$ cat config.mk
export PLATFORM = ihp-sg13g2
export DESIGN_NAME = seven_seg_scan_ctrl
export DESIGN_NICKNAME = d
export VERILOG_FILES = /design/src/rtl/seven_seg_pkg.sv /design/src/rtl/seven_seg_display_encoder.sv /design/src/rtl/seven_seg_scan_ctrl.sv
export SDC_FILE = /design/constraint.sdc
export NUM_CORES = 1
export LEC_CHECK = 0
export BUFFER_PORTS_ARGS = -buffer_cell sg13g2_buf_2
export CAP_MARGIN = 20
export CELL_PAD_IN_SITES_DETAIL_PLACEMENT = 2
export CELL_PAD_IN_SITES_GLOBAL_PLACEMENT = 2
export CORE_MARGIN = 20
export CORE_UTILIZATION = 44
export CTS_CLUSTER_SIZE = 8
export DETAILED_ROUTE_END_ITERATION = 16
export PLACE_DENSITY_LB_ADDON = 0.1
export SYNTH_ARGS = -nofsm -noshare
export SYNTH_HDL_FRONTEND = slang
export SYNTH_SLANG_ARGS = --single-unit
$ cat constraint.sdc
create_clock -name clk -period 3.54 [get_ports clk]
set_input_delay 0.708 -clock clk [delete_from_list [all_inputs] [get_ports clk]]
set_output_delay 0.708 -clock clk [all_outputs]
set_load 0.005 [all_outputs]
$ cat src/rtl/seven_seg_pkg.sv
// Shared constants, FSM state type and leading-zero helper for the
// seven-segment scan controller.
package seven_seg_pkg;

  localparam int MAX_DIGITS = 16;

  localparam logic [6:0]            SEG_OFF = 7'h7F;
  localparam logic [MAX_DIGITS-1:0] AN_OFF  = '1;

  typedef enum logic {
    DEAD  = 1'b0,
    DRIVE = 1'b1
  } scan_state_e;

  // Bit k set when digit k is a leading zero: every nibble j >= k is zero.
  // Digit 0 is never blanked.
  function automatic logic [MAX_DIGITS-1:0] lz_mask(
    input logic [4*MAX_DIGITS-1:0] frame,
    input int                      num_digits
  );
    logic [MAX_DIGITS-1:0] m;
    logic                  seen_nz;
    m       = '0;
    seen_nz = 1'b0;
    for (int k = MAX_DIGITS-1; k >= 1; k--) begin
      if (k < num_digits) begin
        seen_nz = seen_nz | (frame[4*k +: 4] != 4'h0);
        m[k]    = ~seen_nz;
      end
    end
    return m;
  endfunction

endpackage

$ cat src/rtl/seven_seg_display_encoder.sv
// Hex nibble to seven-segment pattern, active-high, bit order {g,f,e,d,c,b,a}.
module seven_seg_display_encoder (
  input  logic [3:0] hex,
  output logic [6:0] seg
);

  always_comb begin
    seg = 7'h00;
    unique case (hex)
      4'h0: seg = 7'h3F;
      4'h1: seg = 7'h06;
      4'h2: seg = 7'h5B;
      4'h3: seg = 7'h4F;
      4'h4: seg = 7'h66;
      4'h5: seg = 7'h6D;
      4'h6: seg = 7'h7D;
      4'h7: seg = 7'h07;
      4'h8: seg = 7'h7F;
      4'h9: seg = 7'h6F;
      4'hA: seg = 7'h77;
      4'hB: seg = 7'h7C;
      4'hC: seg = 7'h39;
      4'hD: seg = 7'h5E;
      4'hE: seg = 7'h79;
      4'hF: seg = 7'h71;
      default: seg = 7'h00;
    endcase
  end

endmodule

$ cat src/rtl/seven_seg_scan_ctrl.sv
// Time-multiplexed scan controller for a common-anode multi-digit display with
// a double-buffered hex frame, dead-time anti-ghosting and leading-zero blanking.
module seven_seg_scan_ctrl
  import seven_seg_pkg::*;
#(
  parameter int NUM_DIGITS  = 4,
  parameter int SLOT_CYCLES = 100000,
  parameter int DEAD_CYCLES = 1000
) (
  input  logic                    clk,
  input  logic                    rst_n,
  input  logic [4*NUM_DIGITS-1:0] value_in,
  input  logic [NUM_DIGITS-1:0]   dp_in,
  input  logic                    load,
  input  logic                    lz_blank,
  output logic                    busy,
  output logic [6:0]              seg_n,
  output logic                    dp_n,
  output logic [NUM_DIGITS-1:0]   an_n,
  output logic                    frame_start
);

  localparam int CW = $clog2(SLOT_CYCLES);
  localparam int IW = (NUM_DIGITS > 1) ? $clog2(NUM_DIGITS) : 1;

  localparam logic [CW-1:0] CNT_LAST = CW'(SLOT_CYCLES - 1);
  localparam logic [CW-1:0] DEAD_END = CW'(DEAD_CYCLES - 1);
  localparam logic [IW-1:0] IDX_LAST = IW'(NUM_DIGITS - 1);

  scan_state_e state_q, state_d;
  logic [CW-1:0] cnt_q, cnt_d;
  logic [IW-1:0] idx_q, idx_d;
  logic [4*NUM_DIGITS-1:0] act_q, act_d, pend_q, pend_d;
  logic [NUM_DIGITS-1:0]   act_dp_q, act_dp_d, pend_dp_q, pend_dp_d;
  logic busy_q, busy_d;
  logic blank_q, blank_d;
  logic [6:0] seg_n_q, seg_n_d;
  logic dp_n_q, dp_n_d;
  logic [NUM_DIGITS-1:0] an_n_q, an_n_d;

  logic                    wrap;
  logic                    slot_end;
  logic [4*NUM_DIGITS-1:0] frame_sel;
  logic [NUM_DIGITS-1:0]   dp_sel;
  logic [NUM_DIGITS-1:0]   blank_mask;
  logic [3:0]              nib;
  logic [6:0]              seg_raw;

  assign wrap     = (cnt_q == '0) && (idx_q == '0);
  assign slot_end = (cnt_q == CNT_LAST);

  // On the frame boundary the pending frame is what this slot must show,
  // so look at it directly rather than waiting for the copy into active.
  assign frame_sel  = wrap ? pend_q    : act_q;
  assign dp_sel     = wrap ? pend_dp_q : act_dp_q;
  assign blank_mask = NUM_DIGITS'(lz_mask((4*MAX_DIGITS)'(frame_sel), NUM_DIGITS));
  assign nib        = frame_sel[4*idx_q +: 4];

  seven_seg_display_encoder u_enc (
    .hex (nib),
    .seg (seg_raw)
  );

  always_comb begin
    state_d = state_q;
    unique case (state_q)
      DEAD:    if (cnt_q == DEAD_END) state_d = DRIVE;
      DRIVE:   if (slot_end)          state_d = DEAD;
      default: state_d = DEAD;
    endcase
  end

  always_comb begin
    cnt_d = slot_end ? '0 : cnt_q + 1'b1;
    idx_d = idx_q;
    if (slot_end) idx_d = (idx_q == IDX_LAST) ? '0 : idx_q + 1'b1;

    act_d     = wrap ? pend_q    : act_q;
    act_dp_d  = wrap ? pend_dp_q : act_dp_q;
    pend_d    = load ? value_in  : pend_q;
    pend_dp_d = load ? dp_in     : pend_dp_q;
    busy_d    = load ? 1'b1 : (wrap ? 1'b0 : busy_q);

    // Blank decision is taken once at slot start and held for the slot.
    blank_d = (cnt_q == '0) ? (lz_blank & blank_mask[idx_q]) : blank_q;

    an_n_d = AN_OFF[NUM_DIGITS-1:0];
    if (state_q == DRIVE && !blank_d) an_n_d[idx_q] = 1'b0;
    seg_n_d = blank_d ? SEG_OFF : ~seg_raw;
    dp_n_d  = ~(dp_sel[idx_q] & ~blank_d);
  end

  always_ff @(posedge clk or negedge rst_n) begin
    if (!rst_n) begin
      state_q   <= DEAD;
      cnt_q     <= '0;
      idx_q     <= '0;
      act_q     <= '0;
      act_dp_q  <= '0;
      pend_q    <= '0;
      pend_dp_q <= '0;
      busy_q    <= 1'b0;
      blank_q   <= 1'b0;
      seg_n_q   <= SEG_OFF;
      dp_n_q    <= 1'b1;
      an_n_q    <= AN_OFF[NUM_DIGITS-1:0];
    end else begin
      state_q   <= state_d;
      cnt_q     <= cnt_d;
      idx_q     <= idx_d;
      act_q     <= act_d;
      act_dp_q  <= act_dp_d;
      pend_q    <= pend_d;
      pend_dp_q <= pend_dp_d;
      busy_q    <= busy_d;
      blank_q   <= blank_d;
      seg_n_q   <= seg_n_d;
      dp_n_q    <= dp_n_d;
      an_n_q    <= an_n_d;
    end
  end

  assign busy        = busy_q;
  assign seg_n       = seg_n_q;
  assign dp_n        = dp_n_q;
  assign an_n        = an_n_q;
  // Gated by reset so the pulse stays low while held in reset.
  assign frame_start = rst_n & wrap;

endmodule

After elaboration in Yosys (flattened, before gate mapping):

Memory sizes are Yosys's and may differ from the RTL's.
Index checks and enable logic that the tools add are counted.

* register bits after elaboration: 74
* bits in read-only memories: 112
* bits of input ports: 24
* output and inout bits: 14
* word-level logic and storage cells: 62
* memories: 1

Memories
* (name not given): depth 16, bits a word 7, read ports 1, clocked after Yosys merged registers in 0, write ports 0, line seven_seg_display_encoder.sv:9 `unique case (hex)`

* add/sub/neg operators: 2
* magnitude comparators: 2
* equal/unequal tests: 3
* shift-type cells: 1
* mux-type cells: 18
* bitwise operators: 13
* reductions and logical operators: 10

Operators by type and width (count)
* $add 17x1->17 const B: 1
* $eq 17x10->1 const B: 1
* $eq 17x17->1 const B: 1
* $logic_not 17->1: 1
* $mux 17: 1
* $mux 16: 1
* $shiftx 16x5->4: 1
* $reduce_bool 4->1: 3
* $mux 1: 8
* $mux 4: 2
* $mux 7: 1
* $not 7->7: 1
* $not 1->1: 6
* $bmux 1 s2: 2
* $not 4->4: 1
* $and 1x1->1: 3
* $logic_and 1x1->1: 3
* $lt 2x3->1 const B: 1
* $add 2x1->2 const B: 1
* $demux 1 s2: 1
* $eq 2x2->1 const B: 1
* $ge 2x1->1 const B: 1
* $logic_not 2->1: 1
* $mux 2: 1
* 4 further kinds: 5

Longest topological paths before layout:

Gate-level depths: netlist of the first run.

* depth after elaboration: 14
* gate-level depth with buffers: 9
* depth with buffers taken out: 7

By module:

A second synthesis of the first run with hierarchy kept.

* cells, all modules: 278
* area, all modules: 6203.2 um2

By module, submodules not included
* seven_seg_scan_ctrl: instances 1, cells each 246, area an instance 5862.3 um2, sequential area each 3625.2 um2
* seven_seg_display_encoder: instances 1, cells each 32, area an instance 341.0 um2, sequential area each 0.0 um2

Worst setup path before layout of the first run:

OpenSTA, ideal clock, no wires.

* path type: register -> output
* start: register cnt_q[0]
* end: output frame_start
* data arrival time: 1081 ps
* data required time: 2832 ps
* setup slack: 1751 ps
* stages on the path, launching flop included: 7
* buffers on the path: 2
* cells stage by stage: dfrbpq_1 nor4_2 nand4_1 buf_4 nor2_2 buf_1 and2_1

* word-level cells in the longest chain between the ends: 3

Ends and longest elaborated chain
* start, declared: line seven_seg_scan_ctrl.sv:31 `logic [CW-1:0] cnt_q, cnt_d;`
* start signal, assigned: line seven_seg_scan_ctrl.sv:109 `cnt_q <= cnt_d;`
* $logic_not 17->1: line seven_seg_scan_ctrl.sv:49 `assign wrap = (cnt_q == '0) && (idx_q == '0);`
* $logic_and 1x1->1: line seven_seg_scan_ctrl.sv:49
* $and 1x1->1: line seven_seg_scan_ctrl.sv:128 `assign frame_start = rst_n & wrap;`
* end, declared: line seven_seg_scan_ctrl.sv:20 `output logic frame_start`

Every way passes these cells.

Worst setup path in the final report of the first run:

* start: register cnt_q[13]
* end: output frame_start

Same word-level chain as after synthesis.

==> results of run 1 <==
## where the power goes
part / total [mW] / internal (mW) / switching [mW]
logic: 0.0828 / 0.0441 / 0.0386
registers: 1.18 / 1.16 / 0.0168
clock network: 0.572 / 0.346 / 0.227
## stage by stage
| step | setup WS [ps] | util | area (um^2) |
|---|---|---|---|
| 2_1_floorplan | 1750 | - | 6380 |
| 3_3_place_gp | 1380 | 0.482 | 6770 |
| 3_5_place_dp | 1300 | 0.482 | 6770 |
| 4_1_cts | 944 | 0.512 | 7200 |
| 5_1_grt | 754 | 0.512 | 7200 |
| 6_report | 978 | 0.512 | 7200 |
## kinds of logic (layout without fill, tap and decap cells)
family	count (synthesis)	count (layout)	share of synthesized area
xor gates and xnor gates	13	13	0.0296
and+or+nand+nor	115	115	0.176
buffers and inverters	40	110	0.0407
DFF	74	74	0.568
muxes	42	42	0.126
AOI/OAI and AO/OA	38	38	0.0600
## worst reg2reg max path, stage delays in order, from the launching register on
cell and delay, ps:
dfrbpq_1 220, nor4_2 240, nand3_1 340, nor2_2 110
buf_1 190, buf_1 220, mux2_1 210, nor4_1 120
a22oi_1 190, buf_1 180, and3_1 110
## placed cells by master (no fill, tap or decap), types with 5 or more instances in the layout
cell / instances
o21ai_1: 20
buf_8: 16
xnor2_1: 9
nor4_1: 7
nand2_1: 22
mux2_1: 40
nand2b_1: 6
nand4_1: 7
nor2_1: 16
inv_1: 30
a221oi_1: 5
a21oi_1: 9
buf_2: 37
nand3_1: 8
dfrbpq_1: 74
buf_1: 26
nor3_1: 7
and3_1: 10
and2_1: 9
## state kept, by name (all words and copies together), names as in the netlist
name and count:
cnt_q 17, act_q 16, pend_q 16, seg_n 7
act_dp_q 4, an_n 4, pend_dp_q 4, idx_q 2
blank_q 1, busy 1, dp_n 1, state_q 1
## routing by layer
metal | share of wire | track usage | vias to the layer above
Metal1 | - | - | 1314
Metal2 | 0.54 | 0.167 | 1177
Metal3 | 0.44 | 0.103 | 44
Metal4 | 0.023 | 0 | 0
Metal5 | 0 | 0 | -
## worst paths after layout
path                            cells past startpoint          end
max in group asynchronous                           3     cnt_q[4]
worst min-delay path                                2     act_q[4]
worst max register to register                     10      an_n[0]
worst max-delay path                                7  frame_start
min in group asynchronous                           2    act_q[11]
worst min register to register                      2     act_q[4]
## cell type report
cell class              count  area (um^2)  share of cell area
flip-flops and latches     74         3630               0.504
multi-input cells         208         2490               0.346
repair buffers             63          524              0.0729
clock buffers              17          392              0.0544
inverters                  24          131              0.0181
clock inverters             6         32.7             0.00454
==> qor.txt, run 1 <==
Max stage delay cell, worst path = nand3_1
die height = 160 um
Hold Vio Cnt, Final = 0
Worst Tran Pin Value = 649 ps
die width = 160 um
CTS resizes = 0
Placed Cells = 369
# nets final = 412
total grt overflow = 0
# fillers = 848
Port Buffers = 37
leak pwr = 459 nW
Final Slew Violations = 0
Starting Density = 0.454
internal reg-to-reg setup slack = 1300 ps
DRT Metal2 WL = 6270 um
max-fanout violation count = 1
Pre-antenna DRT Iters = 4
CP Class = reg -> out
RR Startpoint = cnt_q[13]
well tap count = 0
Synth area leaders = dfrbpq_1 (57%), mux2_1 (11%), o21ai_1 (2.8%), nand2_1 (2.5%), inv_1 (2.0%)
die area = 25700 um^2
vias after detailed routing = 2535
Worst setup SP type = flop
TNS Setup = 0 ps
Site Rows = 31
VDD IR max = 2370 uV
Synth Area per Inst = 19.8 um^2
Routed Metal4 length = 274 um
antenna violations before repair = 0
Longest Clk Path Bufs = 2
CP Cell Sequence = nor4_2, nand3_1, nor2_2, buf_1, buf_1, and2_1, buf_2
critical path launch point = cnt_q[13]
CP max stage delay = 340 ps
Post-CTS Setup Bufs = 0
IO Pins = 38
leading area contributor after synthesis = dfrbpq_1
DRT Wirelength = 11700 um
failing checks = max-fanout violations
via/cell ratio = 6.47
Critical Path Most Common Cell = buf_1
first-pass GRT wire length = 19100 um
Netlist cell types = 32
worst hold margin = 287 ps
top-count cell post-synth = dfrbpq_1
min Tclk post-route = 2560 ps
Area Growth Syn to Fin = 12.9%
Final Setup Violations = 0
Residual DRC = 0
number of H-tree levels = 4
number of global-route vias before repair = 2824
arrival time at the worst endpoint = 1850 ps
n_diodes = 0
Post-Synthesis Cells = 322
top_reg_cell synth = dfrbpq_1
FMAX = 390 MHz
sequential area share after synthesis = 0.568
Slew HR = 0.741
Tot GR Track Use = 0.0654
Total Power = 1.83 mW
Cell Count, Final, Fillers Out = 392
Critical path buffers and inverters = 3
TritonCTS clock tree = built
unrepaired setup endpoints after global routing = no
HPWL Detailed = 9040 um
Critical Path RT = 2830 ps
type of the worst min-delay path = reg -> reg
DRT antenna net count = 0
CTS Root Cell = buf_4
clock skew = 6.15 ps
Post-CTS Hold Fix Bufs = 0
Ys Warns = 1
Final Cycle Share = 0.724
Pwr per Cell Area = 254 nW/um^2
Max-Cap Viols = 0
latest clock arrival within the worst-skew pair = 340 ps
TritonCTS Buffers = 17
worst-path maximum fanout = 8
RD Place Congestion = 0.494
Metal3 WL = 5130 um
cell family with most CP delay = simple AND/OR/NAND/NOR gates
Wirelength per Cell = 29.8 um
hold_sp = pend_q[4]
share of cells above drive strength 1 = 0.148
flop and latch count out of synthesis = 74
top post-synthesis cells by count = dfrbpq_1 (74), mux2_1 (40), inv_1 (24)
Mapped Nets = 346
CORE AREA = 14100 um^2
first-iteration detailed-routing DRC count = 123
largest net degree at the start of global routing = 17
clk sinks = 74
Clk pin slew, worst setup/hold paths = 30 ps
Synth Cell Area = 6380 um^2
status = finished with violations
critical path capture point type = output port
Yosys top cell area share = 0.568
Note: power is estimated with default switching activity, not from simulation.
==> run 2, diff against run 1 <==
--- a/config.mk
+++ b/config.mk
@@ -10,7 +10,7 @@
 export CELL_PAD_IN_SITES_DETAIL_PLACEMENT = 2
 export CELL_PAD_IN_SITES_GLOBAL_PLACEMENT = 2
 export CORE_MARGIN = 20
-export CORE_UTILIZATION = 44
+export CORE_UTILIZATION = 41
 export CTS_CLUSTER_SIZE = 8
 export DETAILED_ROUTE_END_ITERATION = 16
 export PLACE_DENSITY_LB_ADDON = 0.1
==> constraint.sdc (replaced) <==
create_clock -name clk -period 2.6 [get_ports clk]
set_input_delay 0.52 -clock clk [delete_from_list [all_inputs] [get_ports clk]]
set_output_delay 0.52 -clock clk [all_outputs]
set_load 0.005 [all_outputs]
==> run 2 against run 1 <==
Effect of this change:
- the flow still finishes with violations (max-fanout violations)
- die area grew 5.5%
- via count fell by 1.3%
- clock skew increased by 7.4 ps
==> qor.txt, run 2 (same netlist as run 1, synthesis figures left out) <==
number of H-tree levels = 4
max reg flops = 17
RD Place Congestion = 0.492
vias after detailed routing = 2501
Wirelength per Cell = 30.5 um
Worst setup SP type = flop
Metal3 WL = 5160 um
clk sinks = 74
Final Cycle Share = 0.899
Sw Ratio = 0.156
unrepaired setup endpoints after global routing = no
CP Class = reg -> out
FMAX = 428 MHz
CP Cell Sequence = nor4_2, nand3_1, nor2_2, buf_1, and2_1, buf_2
CTS resizes = 0
Pre-antenna DRT Iters = 4
most flop-heavy register = cnt_q
Placed Cells = 370
die width = 165 um
Hold Vio Cnt, Final = 0
Max-Cap Viols = 0
leak pwr = 520 nW
total grt overflow = 0
Slew HR = 0.777
# nets final = 413
antenna violations before repair = 0
cell family with most CP delay = simple AND/OR/NAND/NOR gates
failing checks = max-fanout violations
TritonCTS clock tree = built
status = finished with violations
Net Switching = 390 uW
Tot GR Track Use = 0.0643
largest net degree at the start of global routing = 17
# fillers = 924
clock skew = 13.6 ps
share of cells above drive strength 1 = 0.148
Critical path buffers and inverters = 2
well tap count = 0
Cell Count, Final, Fillers Out = 393
max-fanout violation count = 1
worst-path maximum fanout = 7
clock share of power = 0.314
Setup WS pre-CTS = 499 ps
CP max stage delay = 340 ps
Area Growth Syn to Fin = 13.0%
Internal = 2.11 mW
first-iteration detailed-routing DRC count = 149
DRT Wirelength = 12000 um
Critical Path RT = 2080 ps
Gate power share = 0.046
Port Buffers = 37
Max stage delay cell, worst path = nand3_1
fin worst setup slack = 263 ps
die area = 27100 um^2
Final Slew Violations = 0
n_diodes = 0
Largest regs = cnt_q (17), act_q (16), pend_q (16)
via/cell ratio = 6.36
most common cell after layout, fill and taps aside = dfrbpq_1
Worst Tran Pin Value = 559 ps
Clk pin slew, worst setup/hold paths = 30 ps
first-pass GRT wire length = 19200 um
critical path capture point type = output port
Longest Clk Path Bufs = 2
IO Pins = 38
die height = 165 um
TNS Setup = 0 ps
min Tclk post-route = 2340 ps
arrival time at the worst endpoint = 1820 ps
CORE AREA = 15000 um^2
Final Setup Violations = 0
Pwr per Cell Area = 347 nW/um^2
type of the worst min-delay path = reg -> reg
Residual DRC = 0
TritonCTS Buffers = 17
most frequent cells in the layout = dfrbpq_1 (74), mux2_1 (40), buf_2 (37)
Post-CTS Setup Bufs = 0
HPWL Detailed = 9100 um
VDD IR max = 4540 uV
CTS Root Cell = buf_4
sequential share of power = 0.640
number of global-route vias before repair = 2838
latest clock arrival within the worst-skew pair = 340 ps
Post-CTS Hold Fix Bufs = 0
DRT antenna net count = 0
Site Rows = 32
Starting Density = 0.424
DRT Metal2 WL = 6710 um
Routed Metal4 length = 119 um
-- run 2: changes by cell type in the layout (fill, tap and decap cells not counted) --
cell,delta
buf_1,+1
-- run 2: worst register-to-register path, stage by stage, from the launching register on --
cell and delay [ps]:
dfrbpq_1 230, nor4_2 180, nand4_1 350, buf_1 200, o21ai_1 140, a221oi_1 120
or3_1 150, a22oi_1 260, buf_1 200, and4_1 150
-- run 2: path summary, 6_finish.rpt --
path                            from           to  slack [ps]  depth (start not counted)
max                        cnt_q[12]  frame_start         260                          6
min                        pend_q[4]     act_q[4]         290                          2
max reg2reg                 cnt_q[0]     seg_n[0]         480                          9
min reg2reg                pend_q[4]     act_q[4]         290                          2
max in group asynchronous      rst_n    cnt_q[15]        1400                          4
min in group asynchronous      rst_n    pend_q[3]         560                          2
-- run 2: routing by layer --
| metal | track usage | vias to the layer above | part of all wire |
|---|---|---|---|
| Metal5 | 0 | - | 0 |
| Metal4 | 0 | 0 | 0.0099 |
| Metal3 | 0.0987 | 19 | 0.43 |
| Metal2 | 0.166 | 1159 | 0.56 |
| Metal1 | - | 1323 | - |
-- run 2: final cells by class --
cell class,count,area (um^2),area share
clock buffer,17,392,0.0544
clock inverter,6,32.7,0.00453
inverter,24,131,0.0181
multi-input combinational,208,2490,0.346
sequential,74,3630,0.503
timing repair buffer,64,532,0.0738
-- run 2: power by group through the flow --
stage	sequential (mW)	clock (mW)	combinational [mW]
after floorplan	1.61	0	0.0645
after global placement	1.61	0	0.113
after detailed placement	1.62	0	0.116
after CTS	1.60	0.804	0.117
after global routing	1.60	0.853	0.129
final	1.60	0.785	0.114
-- run 2: metrics by stage --
| stage | hold WS [ps] | utilization | instance area (um^2) | total power, mW |
|---|---|---|---|---|
| detailed placement | 282 | 0.451 | 6780 | 1.73 |
| floorplan | 262 | - | 6380 | 1.67 |
| finish | 289 | 0.479 | 7200 | 2.50 |
| global route | 310 | 0.479 | 7200 | 2.59 |
| global placement | 276 | 0.451 | 6780 | 1.73 |
| CTS | 287 | 0.479 | 7200 | 2.52 |
